### config.mk
export PLATFORM = asap7
export DESIGN_NAME = fetch_sequencer
export DESIGN_NICKNAME = d
export VERILOG_FILES = /design/src/rtl/vp_fetch_pkg.sv /design/src/rtl/fetch_fifo2.sv /design/src/rtl/fetch_sequencer.sv
export SDC_FILE = /design/constraint.sdc
export NUM_CORES = 1
export LEC_CHECK = 0
export BUFFER_PORTS_ARGS = -buffer_cell BUFx2_ASAP7_75t_R
export CAP_MARGIN = 20
export CORE_MARGIN = 2.5
export CORE_UTILIZATION = 62
export CORNER = BC
export DETAILED_ROUTE_END_ITERATION = 16
export PLACE_DENSITY = 0.88
export SLEW_MARGIN = 0
export SYNTH_ARGS = -nofsm -noshare
export SYNTH_HDL_FRONTEND = slang
export SYNTH_HIERARCHICAL = 1
export SYNTH_MINIMUM_KEEP_SIZE = 0
export SYNTH_SLANG_ARGS = --single-unit
### constraint.sdc
# times in ps, capacitances in fF
create_clock -name clk -period 592 [get_ports clk]
set_input_delay 118.4 -clock clk [delete_from_list [all_inputs] [get_ports clk]]
set_output_delay 118.4 -clock clk [all_outputs]
set_load 3 [all_outputs]
### src/rtl/vp_fetch_pkg.sv
// vp_fetch_pkg: shared widths, fetch FSM states and prefetch entry type for the fetch sequencer
package vp_fetch_pkg;
  localparam int INST_W = 23;
  localparam int PC_W = 16;
  localparam int OPC_MSB = 22;
  localparam int OPC_LSB = 18;
  localparam logic [4:0] HALT_OPCODE_DEFAULT = 5'b11111;
  typedef enum logic [1:0] {IDLE, RUN, DRAIN, HALT} fetch_state_t;
  typedef struct packed {
    logic [PC_W-1:0] pc;
    logic [INST_W-1:0] inst;
  } fetch_entry_t;
  function automatic logic [4:0] opcode(input logic [INST_W-1:0] inst);
    return inst[OPC_MSB:OPC_LSB];
  endfunction
endpackage

### src/rtl/fetch_fifo2.sv
// fetch_fifo2: 2-entry prefetch FIFO whose head entry is itself the output register
module fetch_fifo2 import vp_fetch_pkg::*; (
  input logic clk,
  input logic rst,
  input logic push,
  input logic pop,
  input logic flush,
  input fetch_entry_t din,
  output fetch_entry_t head,
  output logic valid,
  output logic [1:0] count
);
  fetch_entry_t tail;
  assign valid = count != 2'd0;
  // caller only pops when non-empty and only pushes when there is room
  always_ff @(posedge clk)
    if (rst) begin
      count <= 2'd0;
      head <= '0;
      tail <= '0;
    end else if (flush) begin
      count <= 2'd0;
    end else begin
      count <= count + {1'b0, push} - {1'b0, pop};
      if (pop) head <= (count == 2'd2) ? tail : din;
      else if (push && count == 2'd0) head <= din;
      if (push && (pop ? count == 2'd2 : count == 2'd1)) tail <= din;
    end
endmodule

### src/rtl/fetch_sequencer.sv
// fetch_sequencer: PC owner, imem req/ack fetch, prefetch buffering, redirect squash and halt detection
// Optional perf counters perf_fetch_cnt/perf_stall_cnt when FETCH_SEQ_PERF_EN is defined.
module fetch_sequencer import vp_fetch_pkg::*; #(
  parameter logic [PC_W-1:0] RESET_PC = 16'h0000,
  parameter logic [4:0] HALT_OPCODE = HALT_OPCODE_DEFAULT
) (
  input logic clk,
  input logic rst,
  input logic start,
  output logic imem_req,
  output logic [PC_W-1:0] imem_addr,
  input logic imem_ack,
  input logic [INST_W-1:0] imem_rdata,
  input logic redirect,
  input logic [PC_W-1:0] redirect_pc,
  input logic stall,
  output logic inst_valid,
  output logic [INST_W-1:0] inst_out,
  output logic [PC_W-1:0] pc_out,
  output logic halted
`ifdef FETCH_SEQ_PERF_EN
  ,
  output logic [31:0] perf_fetch_cnt,
  output logic [31:0] perf_stall_cnt
`endif
);
  fetch_state_t state, state_n;
  logic [PC_W-1:0] pc, pc_n;
  logic squash, squash_n, halt_seen, halt_seen_n;
  logic acked, take, halt_in, pop, issue;
  logic [1:0] count, count_n;
  fetch_entry_t din, head;
  fetch_fifo2 u_fifo (
    .clk(clk), .rst(rst), .push(take), .pop(pop), .flush(redirect),
    .din(din), .head(head), .valid(inst_valid), .count(count)
  );
  assign inst_out = head.inst;
  assign pc_out = head.pc;
  assign halted = state == HALT;
  always_comb begin
    din = '{pc: imem_addr, inst: imem_rdata};
    acked = imem_req && imem_ack;
    take = acked && !squash && !redirect;
    halt_in = take && opcode(imem_rdata) == HALT_OPCODE;
    pop = inst_valid && !stall && !redirect;
    count_n = redirect ? 2'd0 : count + {1'b0, take} - {1'b0, pop};
    squash_n = redirect ? (imem_req && !imem_ack) : (squash && !acked);
    halt_seen_n = redirect ? 1'b0 : (halt_seen || halt_in);
    pc_n = redirect ? redirect_pc : take ? pc + 16'd1 : pc;
    state_n = (state == IDLE) ? (start ? RUN : IDLE)
            : redirect ? RUN
            : halt_in ? DRAIN
            : (state == DRAIN && halt_seen && pop && opcode(head.inst) == HALT_OPCODE) ? HALT
            : state;
    // a squashed request must complete before the refetch goes out
    issue = state_n == RUN && (!imem_req || imem_ack) && !squash_n && count_n < 2'd2;
  end
  always_ff @(posedge clk)
    if (rst) begin
      state <= IDLE;
      pc <= RESET_PC;
      squash <= 1'b0;
      halt_seen <= 1'b0;
      imem_req <= 1'b0;
      imem_addr <= '0;
    end else begin
      state <= state_n;
      pc <= pc_n;
      squash <= squash_n;
      halt_seen <= halt_seen_n;
      imem_req <= issue || (imem_req && !imem_ack);
      if (issue) imem_addr <= pc_n;
    end
`ifdef FETCH_SEQ_PERF_EN
  always_ff @(posedge clk)
    if (rst) begin
      perf_fetch_cnt <= '0;
      perf_stall_cnt <= '0;
    end else begin
      if (acked && !squash && perf_fetch_cnt != '1) perf_fetch_cnt <= perf_fetch_cnt + 32'd1;
      if (inst_valid && stall && perf_stall_cnt != '1) perf_stall_cnt <= perf_stall_cnt + 32'd1;
    end
`endif
endmodule
* Word level (Yosys, flattened, before mapping)
Index checks and enable logic that the tools add are counted.
Widths: inputs -> output; s select.
** Storage, ports and cells
- Register bits after elaboration :: 117
- Word-level logic and storage cells :: 69
- Output and inout port bits :: 58
- Input port bits :: 45
** Cells by class
- Bitwise operators :: 1
- $add $sub $neg :: 3
- Reduce and logical (&&, ||, !) cells :: 33
- Equal/unequal tests :: 7
- Muxes and demuxes :: 13
- $lt $le $gt $ge :: 1
** Operators by type and width (count)
- $mux 39 :: 3
- $mux 16 :: 2
- $add 16x1->16 const B :: 1
- $logic_and 1x1->1 :: 16
- $eq 5x5->1 const B :: 2
- $mux 2 :: 5
- $logic_not 1->1 :: 7
- $eq 2x2->1 const B :: 3
- $eq 2x1->1 const B :: 2
- $logic_not 2->1 :: 2
- $reduce_and 2->1 :: 2
- $reduce_bool 2->1 :: 2
- $logic_or 1x1->1 :: 3
- $mux 1 :: 3
- $add 2x1->2 :: 1
- $lt 2x2->1 const B :: 1
- $reduce_or 2->1 :: 1
- $sub 2x1->2 :: 1
- $not 1->1 :: 1

* Logic depth before layout (Yosys ltp)
Gate-level depths: netlist of the first run.
- Word-level depth :: 14
- Gate-level depth with buffers :: 10

* By module
Netlist of the first run, hierarchy kept.
** By module, submodules not included
- fetch_fifo2 :: cells an instance 372, area each 52.925 µm², times used 1, sequential area each 23.328 µm²
- fetch_sequencer :: cells an instance 221, area each 29.102 µm², times used 1, sequential area each 10.789 µm²

* Worst setup path after synthesis of the first run
OpenSTA, ideal clock, no wires.
- Kind :: input to register
- From :: in imem_ack
- To :: reg imem_addr[2]
- Setup slack :: 283.9 ps
- Buffers on the path :: 3
- Stages on the path :: 10
- Data arrival time :: 293.0 ps
- Required time :: 576.8 ps
- Setup time :: 15.2 ps
- Cell sequence :: INVx1 > OR3x1 > BUFx2 > OR4x1 > OA211x2 > AND4x1 > BUFx3 > BUFx4f > NOR3x1 > AO21x1
** On the way
- Cells in the longest elaborated chain, start to end :: 11
- Elaborated cells between the ends (all ways) :: 24
- Those cells by class :: add/sub: 2; order compare: 1; eq/ne: 1; mux: 7; reduce/logical: 13
** Ends and longest elaborated chain
- start: declaration :: line fetch_sequencer.sv:12 : input logic imem_ack,
- parallel branches: the longest is 11 deep, another holds $add 2x1->2
- end signal: assignment :: line fetch_sequencer.sv:72 : if (issue) imem_addr <= pc_n;
- end: declaration :: line fetch_sequencer.sv:11 : output logic [PC_W-1:0] imem_addr,
Several ways; the timed one is not identified.
A chain may end at the register's enable or synchronous reset.

* Worst setup path in the final report of the first run
- From :: in redirect
- To :: reg u_fifo/head[35] (netlist name)
** On the way
- Elaborated cells between the ends (all ways) :: 8
- Those cells by class :: mux: 1; bitwise: 1; reduce/logical: 6
** RTL lines
- start: declaration :: line fetch_sequencer.sv:14 : input logic redirect,
- $logic_not 1->1 * :: line fetch_sequencer.sv:45 : pop = inst_valid && !stall && !redirect;
- $logic_and 1x1->1 * :: line fetch_sequencer.sv:45
- net pop :: line fetch_sequencer.sv:30 : logic acked, take, halt_in, pop, issue;
- $reduce_bool 2->1 (no source line)
- $reduce_and 2->1 (no source line)
Mark *: on every way through the listed nets, which the timed path passes. The rest lies on a longest branch.

==> impl_metrics.csv, run 1 <==
group,metric,value,unit
setup_path,path_max_fanout,45,
sta,finalCriticalPeriod,403.8,ps
cts,htree_levels,4,
die,ios,103,
setup_path,crit_required,637,ps
cells_and_area,nFillCells,593,
sta,clock_skew,6.059,ps
hold_path,hold_path_class,"flop to flop",
global_route,grt_pass1_wl,2616,µm
sta,fin_crit_sh,68.21,%
cts,cts_tree,"built",
hold_path,whs_path_depth,1,
route,routed-wl-m4,181,µm
power,p_leak,57.83,nW
route,drc_errors,0,
synth,ys_types,33,
cells_and_area,layout_commonest_cell,"DFFHQNx1",
synth,synth_fa_ha_area_share,0,%
placement,dp_cells,736,
run_status,outcome,"complete, no violations",
hold_path,min_from,"halt_seen$_SDFF_PP0_",
synth,syn_avg_cell_area,0.1383,µm²
global_route,grt_max_degree,46,
route,wl_m2,594,µm
setup_path,path_cells,"BUFx2, INVx1, AND3x1, NAND2x2, NOR2x2, BUFx6f, OR2x2, AO32x1",
cells_and_area,area_growth,14.54,%
synth,synth_top_area_share,41.59,%
cells_and_area,antenna_cells,0,
sta,rsz0062_at_grt,"false",
die,dieWidth,16.50,µm
die,fp.dieH,16.50,µm
sta,max_slew.worst_pin.slew,178.4,ps
cts,ctsResizeCount,0,
setup_path,critPathKind,"primary input to flop",
route,m3WireLength,804,µm
power,p_per_area,8157,nW/µm²
route,avgViaCountPerCell,7.216,
synth,synth.area.top_cells,"DFFHQNx1 42%, AOI221x1 9.7%, NAND2x1 5.9%, NOR2x1 5.7%, AO32x1 5.5%",
synth,synth_xor_area_share,2.933,%
global_route,grt.total_usage,7.462,%
cells_and_area,seqCellArea,34.12,µm²
power,peakVddDrop,0.003370,V
setup_path,rr_worst_depth,7,
cts,path_clk_slew,10,ps
setup_path,crit_slowest_cell,"INVx1",
power,finalPower,766.3,µW
synth,seq_area_frac_synth,41.59,%
cts,cts_setup_buffers,0,
cts,insertion_delay,63,ps
sta,maxSlewViolCount,0,
synth,synth_compound_area_share,22.32,%
die,die-area,272.3,µm²
placement,detailed_place_hpwl,1190,µm
cells_and_area,final_cell_mix,"117 x DFFHQNx1, 103 x BUFx2, 72 x INVx1",
setup_path,r2r_start,"u_fifo/count[1]$_SDFF_PP0_",
sta,whs,42.44,ps
global_route,grt_pass1_vias,5273,
synth,synth-simple-area-share,24.17,%
cts,numCtsBuffers,17,
setup_path,arrival,449,ps
sta,maxSlewHeadroom,44.25,%
cts,cts_hold_buf,0,
placement,preCtsSetupSlack,147.4,ps
sta,worst_slack,188.2,ps
route,wl_per_cell,2.164,µm
route,first_pass_iters,4,
route,wl,1662,µm
sta,setup_violations,0,
flow_run,cap_viol_max_count,0,
synth,synthArstFlopShare,0,%
cts,clkSinkCount,117,
cts,cts_root_buffer,"BUFx4",
route,vias,5542,
sta,fmax,2476,MHz
synth,synth_area,82.03,µm²
setup_path,slowest_delay,65,ps
cells_and_area,drive_above_1_share,34.55,%
die,coreArea,126.7,µm²
setup_path,cp-end-kind,"flop",
die,num_rows,41,
synth,synth.net_count,638,
synth,synth_seq_cells,117,
placement,place_congestion,0.5353,
synth,synth_largest_area_cell,"DFFHQNx1",
global_route,grt-ovfl-total,0,
sta,hold_viol_final,0,
synth,yosysWarningCount,33,
synth,synth_comb_area_leader,"simple AND/OR/NAND/NOR gates",
cells_and_area,fin_nets,718,
setup_path,rrSetupSlack,298,ps
cells_and_area,multi_input_area,40.61,µm²
cells_and_area,final_cell_count_no_fill,768,
route,drt-initial-drc-count,142,
synth,syn_inst,593,
synth,synth-main-ff-cell,"DFFHQNx1",
hold_path,whs_endpoint,"halt_seen$_SDFF_PP0_",
setup_path,critPathLaunchType,"primary input",
route,ant_nets,0,
setup_path,r2r_end,"u_fifo/head[35]$_SDFFE_PP0P_",
sta,fin_tns_setup,0,ps
die,start_util,64.73,%
cts,clockBufferDepth,2,
placement,placement.io_buffers,102,
[per-stage QoR]
| step | instance area, µm² | util, % |
|---|---|---|
| after global placement | 88.35 | 69.72 |
| after CTS | 93.95 | 74.14 |
| final | 93.95 | 74.14 |
| after detailed placement | 88.35 | 69.72 |
| after floorplan | 82.03 | - |
| after global routing | 93.95 | 74.14 |
[layout make-up]
type / instances / area share [%]
inverters: 73 / 3.430
well taps: 82 / 2.545
clock inverters: 4 / 0.3104
clock buffers: 28 / 5.649
repair buffers: 108 / 8.535
multi-input cells: 356 / 43.22
flip-flops and latches: 117 / 36.31
[cell usage after synthesis (3+ instances only)]
library cell  number
XOR2x2             4
BUFx2             29
BUFx3              8
AND2x2             8
OA211x2            3
AO32x1            39
DFFHQNx1         117
AND4x1             4
NAND2x1           55
OR4x1              6
NOR3x1            18
OR2x2             42
OA21x2            21
AOI221x1          39
INVx1             72
AND3x1             6
OR3x1             15
NOR2x1            53
AO21x2             3
BUFx6f             6
XNOR2x2           11
AO21x1            17
OAI21x1            3
[routing by layer]
| layer | up-vias | share of wire (%) | global-route usage, % |
|---|---|---|---|
| M7 | - | 0 | 0 |
| M6 | 0 | 0 | 0 |
| M5 | 0 | 4.9 | 2.502 |
| M4 | 71 | 11 | 4.009 |
| M3 | 285 | 48 | 14.87 |
| M2 | 2998 | 36 | 15.11 |
| M1 | 2188 | - | - |
[power by group]
part | total, mW | internal [mW] | leakage, nW | switching [mW]
clock network | 0.373 | 0.249 | 5.16 | 0.124
registers | 0.318 | 0.310 | 19.2 | 0.00714
logic | 0.0755 | 0.0336 | 33.5 | 0.0418
[sequential cells by signal (all words and copies together), names as in the netlist]
register and flops:
u_fifo/count 2, imem_req 1, squash 1, imem_addr 16, halt_seen 1, u_fifo/tail 39, u_fifo/head 39, state 2
pc 16
[logic make-up after synthesis]
logic type / Yosys count
buffers and inverters: 120
DFF: 117
xor gates and xnor gates: 15
and+or+nand+nor: 209
AOI/OAI and AO/OA: 132
[critical path: cells and delay by family]
family,cells,cell delay [ps]
buffers and inverters,3,145
AOI/OAI and AO/OA,1,18
and+or+nand+nor,4,131
[worst max-delay path by stage]
stage          startpoint                      endpoint
6_report         redirect  u_fifo/head[35]$_SDFFE_PP0P_
5_1_grt          redirect  u_fifo/head[35]$_SDFFE_PP0P_
4_1_cts          redirect  u_fifo/head[35]$_SDFFE_PP0P_
3_5_place_dp     redirect  u_fifo/head[34]$_SDFFE_PP0P_
3_3_place_gp     redirect  u_fifo/head[34]$_SDFFE_PP0P_
2_1_floorplan    imem_ack     imem_addr[2]$_SDFFE_PP0P_
Power figures use the tool's default switching activity.
==> run 2, diff against run 1 <==
CORE_UTILIZATION = 52   (was 62)
PLACE_DENSITY = 0.79   (was 0.88)
clock period = 324 ps   (was 592 ps; I/O delays follow)
==> impl_metrics.csv, run 2 (synthesis gave the netlist of run 1 again) <==
group,metric,value,unit
die,start_util,54.12,%
cells_and_area,final_cell_mix,"117 x DFFHQNx1, 104 x BUFx2, 72 x INVx1",
sta,fmax,3822,MHz
route,wl_m2,657,µm
cts,htree_levels,4,
placement,detailed_place_hpwl,1249,µm
route,routed-wl-m4,154,µm
global_route,grt_max_degree,46,
route,wl_per_cell,2.224,µm
power,p_leak,58.10,nW
setup_path,path_cells,"INVx1, OR3x1, NOR2x1, AND3x1, OA21x2, NOR2x1, BUFx3, AO32x1",
sta,hold_viol_final,0,
route,m3WireLength,838,µm
sta,worst_slack,62.35,ps
cells_and_area,area_growth,14.91,%
cells_and_area,drive_above_1_share,35.12,%
setup_path,crit_required,380,ps
cts,cts_hold_buf,0,
setup_path,cp_top_family,"simple AND/OR/NAND/NOR gates",
cts,clkSinkCount,117,
cells_and_area,largestRegisters,"u_fifo/head x39, u_fifo/tail x39",
setup_path,cp-end-kind,"flop",
route,vias,5551,
sta,fin_crit_sh,80.76,%
global_route,grt.total_usage,6.896,%
setup_path,critPathKind,"flop to flop",
run_status,outcome,"complete, no violations",
setup_path,r2r_start,"squash$_SDFF_PP0_",
global_route,grt_pass1_vias,5314,
global_route,grt-ovfl-total,0,
hold_path,min_from,"redirect_pc[9]",
die,die-area,308.3,µm²
setup_path,cp_common_cell,"NOR2x1",
setup_path,slowest_delay,44,ps
sta,fin_tns_setup,0,ps
setup_path,crit_path_start,"squash$_SDFF_PP0_",
placement,place_congestion,0.5314,
die,fp.dieH,17.56,µm
cts,numCtsBuffers,17,
power,peakVddDrop,0.004239,V
sta,clock_skew,3.578,ps
cts,clockBufferDepth,2,
sta,max_slew.worst_pin.slew,167.9,ps
hold_path,hold_path_class,"primary input to flop",
flow_run,cap_viol_max_count,0,
route,drt-initial-drc-count,108,
cts,cts_root_buffer,"BUFx4",
setup_path,crit_slowest_cell,"DFFHQNx1",
cts,insertion_delay,60,ps
cts,cts_setup_buffers,0,
die,ios,103,
cells_and_area,fin_nets,727,
cts,path_clk_slew,10,ps
sta,maxSlewHeadroom,47.52,%
route,drc_errors,0,
placement,placement.io_buffers,102,
route,wl,1739,µm
die,num_rows,45,
setup_path,critPathLaunchType,"flop",
setup_path,arrival,317,ps
route,avgViaCountPerCell,7.098,
route,ant_nets,0,
cells_and_area,layout_commonest_cell,"DFFHQNx1",
cells_and_area,antenna_cells,0,
sta,maxSlewViolCount,0,
cts,ctsResizeCount,0,
route,first_pass_iters,4,
sta,finalCriticalPeriod,261.7,ps
cts,cts_tree,"built",
placement,preCtsSetupSlack,36.12,ps
setup_path,crit_buf_inv,2,
sta,rsz0062_at_grt,"false",
setup_path,path_max_fanout,39,
power,p_per_area,13890,nW/µm²
die,coreArea,151.6,µm²
sta,setup_violations,0,
die,dieWidth,17.56,µm
global_route,grt_pass1_wl,2713,µm
[run 2: cell types whose count changed in the layout (fill, tap and decap cells not counted)]
cell	change
BUFx3	+6
BUFx12	-5
BUFx4f	+3
BUFx6f	+3
INVx3	-2
BUFx2	+1
[run 2: per-stage QoR]
step	total power [mW]	instances	cell area [µm²]	util [%]	hold slack (ps)
floorplan	0.7051	593	82.03	-	38.98
global placement	0.7347	753	89.55	59.09	42.74
detailed placement	0.7365	753	89.55	59.09	41.80
CTS	1.316	782	94.26	62.19	17.46
global route	1.338	782	94.26	62.19	16.64
finish	1.309	782	94.26	62.19	19.15
[run 2: per-layer routing]
| metal | share of wire (%) | up-vias | GRT usage (%) |
|---|---|---|---|
| M1 | - | 2203 | - |
| M2 | 38 | 2990 | 14.25 |
| M3 | 48 | 290 | 13.78 |
| M4 | 8.9 | 68 | 2.743 |
| M5 | 5.1 | 0 | 2.743 |
| M6 | 0 | 0 | 0 |
| M7 | 0 | - | 0 |
[run 2: power by group]
group | internal (mW) | leakage, nW | switching, mW
combinational | 0.0629 | 34.7 | 0.0769
sequential | 0.568 | 19.2 | 0.0130
clock | 0.374 | 4.23 | 0.215
total | 1.00 | 58.1 | 0.305
[run 2: area by class of cell]
class / count / area, µm²
Clock buffer: 27 / 4.564
Clock inverter: 2 / 0.1458
Fill cell: 773 / 57.30
Inverter: 73 / 3.222
Multi-Input combinational cell: 356 / 40.61
Sequential cell: 117 / 34.12
Tap cell: 90 / 2.624
Timing Repair Buffer: 117 / 8.981
[run 2: worst reg2reg max path: stages, from the launching register on]
cell and delay [ps]:
DFFHQNx1 44, INVx1 11, OR3x1 40, NOR2x1 28, AND3x1 24, OA21x2 18, NOR2x1 8, BUFx3 29
AO32x1 55
[run 2: final timing paths]
kind | end | slack [ps] | cells past startpoint
worst min register to register | halt_seen$_SDFF_PP0_ | 43 | 1
worst min-delay path | pc[9]$_SDFF_PP0_ | 19 | 3
worst max-delay path | u_fifo/head[29]$_SDFFE_PP0P_ | 62 | 8
worst max register to register | u_fifo/head[29]$_SDFFE_PP0P_ | 62 | 8
==> run 3, diff against run 2 <==
clock period = 235 ps   (was 324 ps; I/O delays follow)
==> impl_metrics.csv, run 3 (synthesis gave the netlist of run 1 again) <==
group,metric,value,unit
run_status,outcome,"complete, no violations",
route,avgViaCountPerCell,7.106,
sta,maxSlewHeadroom,69.27,%
power,p_per_area,18980,nW/µm²
power,p_leak,62.53,nW
setup_path,path_max_fanout,5,
sta,fmax,4310,MHz
global_route,grt_max_degree,37,
sta,fin_crit_sh,98.74,%
sta,finalCriticalPeriod,232.0,ps
sta,max_slew.worst_pin.slew,98.33,ps
power,peakVddDrop,0.007437,V
cells_and_area,final_core_util,64.38,%
sta,hold_viol_final,0,
setup_path,critPathLaunchType,"flop",
sta,maxSlewViolCount,0,
flow_run,cap_viol_max_count,0,
setup_path,arrival,285,ps
route,wl_m2,648,µm
setup_path,rrSetupSlack,3,ps
placement,place_congestion,0.5435,
sta,clock_skew,6.958,ps
cts,cts_root_buffer,"BUFx4",
placement,placement.io_buffers,102,
route,wl_per_cell,2.150,µm
cts,clockBufferDepth,2,
hold_path,hold_path_class,"primary input to flop",
setup_path,cp-end-kind,"flop",
route,ant_nets,0,
route,routed-wl-m4,177,µm
die,num_rows,45,
cts,path_clk_slew,11,ps
route,first_pass_iters,4,
global_route,grt_pass1_vias,5358,
cells_and_area,antenna_cells,0,
global_route,grt-ovfl-total,0,
route,wl,1744,µm
cts,numCtsBuffers,17,
global_route,grt.total_usage,6.936,%
cells_and_area,final_cell_mix,"117 x DFFHQNx1, 109 x BUFx2, 72 x INVx1",
route,drt-initial-drc-count,122,
die,coreArea,151.6,µm²
die,die-area,308.3,µm²
sta,setup_violations,0,
die,start_util,54.12,%
cells_and_area,area_growth,18.95,%
cells_and_area,nFillCells,732,
cts,clkSinkCount,117,
sta,whs,5.782,ps
die,ios,103,
sta,rsz0062_at_grt,"true",
die,fp.dieH,17.56,µm
global_route,grt_pass1_wl,2732,µm
route,vias,5763,
setup_path,critPathKind,"flop to flop",
cells_and_area,layout_commonest_cell,"DFFHQNx1",
route,drc_errors,0,
cts,cts_tree,"built",
cells_and_area,drive_above_1_share,37.86,%
cells_and_area,fin_nets,754,
setup_path,crit_required,288,ps
cells_and_area,largestRegisters,"u_fifo/head x39, u_fifo/tail x39",
die,dieWidth,17.56,µm
route,m3WireLength,831,µm
placement,detailed_place_hpwl,1301,µm
cts,insertion_delay,64,ps
cts,htree_levels,4,
run 3: final timing paths:
path         depth (start not counted)                  from                            to
max                                  7      pc[1]$_SDFF_PP0_    imem_addr[15]$_SDFFE_PP0P_
min                                  3        imem_rdata[19]  u_fifo/tail[19]$_SDFFE_PP0P_
max reg2reg                          7      pc[1]$_SDFF_PP0_    imem_addr[15]$_SDFFE_PP0P_
min reg2reg                          1  halt_seen$_SDFF_PP0_          halt_seen$_SDFF_PP0_
run 3: power by group:
group,switching [mW],leakage [nW],total (mW),internal [mW]
registers,0.0167,19.2,0.799,0.782
logic,0.110,38.9,0.206,0.0959
clock network,0.297,4.45,0.846,0.549
total,0.424,62.5,1.85,1.43
run 3: per-stage QoR:
step / setup slack [ps] / setup TNS (ps) / instance area (µm²) / cells / power [mW]
after floorplan: -0.02010 / -0.02010 / 82.09 / 593 / 0.9734
after global placement: -9.305 / -55.25 / 92.00 / 773 / 1.022
after detailed placement: -13.31 / -95.44 / 92.00 / 773 / 1.025
after CTS: 2.025 / 0 / 97.13 / 806 / 1.856
after global routing: -1.330 / -1.330 / 97.57 / 811 / 1.893
final: 2.973 / 0 / 97.57 / 811 / 1.851
run 3: repair_timing:
item / CTS / global route
setup endpoints to repair: 2 / 3
hold endpoints to repair: 2 / 0
setup buffers: 0 / 5
resized for setup: 1 / 0
pin swaps: 0 / 5
hold buffers: 2 / 0
run 3: final cells by class:
class,count,area [µm²],share of cell area [%]
clock buffers,30,4.899,5.021
clock inverters,1,0.07290,0.07472
inverters,73,3.222,3.302
multi-input cells,356,40.62,41.63
flip-flops and latches,117,34.12,34.97
well taps,90,2.624,2.690
repair buffers,144,12.01,12.31
run 3: metal layers:
| layer | up-vias | track usage, % | share of wire, % |
|---|---|---|---|
| M3 | 331 | 13.56 | 48 |
| M7 | - | 0 | 0 |
| M2 | 3095 | 14.63 | 37 |
| M5 | 0 | 2.822 | 5.0 |
| M1 | 2259 | - | - |
| M4 | 78 | 2.769 | 10 |
| M6 | 0 | 0 | 0 |
run 3: worst max-delay path, stage by stage (launching register included):
cell and delay, ps:
DFFHQNx1 38, OR3x1 22, OR4x2 37, OR5x1 42, OR3x1 25, XOR2x2 24, OA21x2 16, AO21x2 15
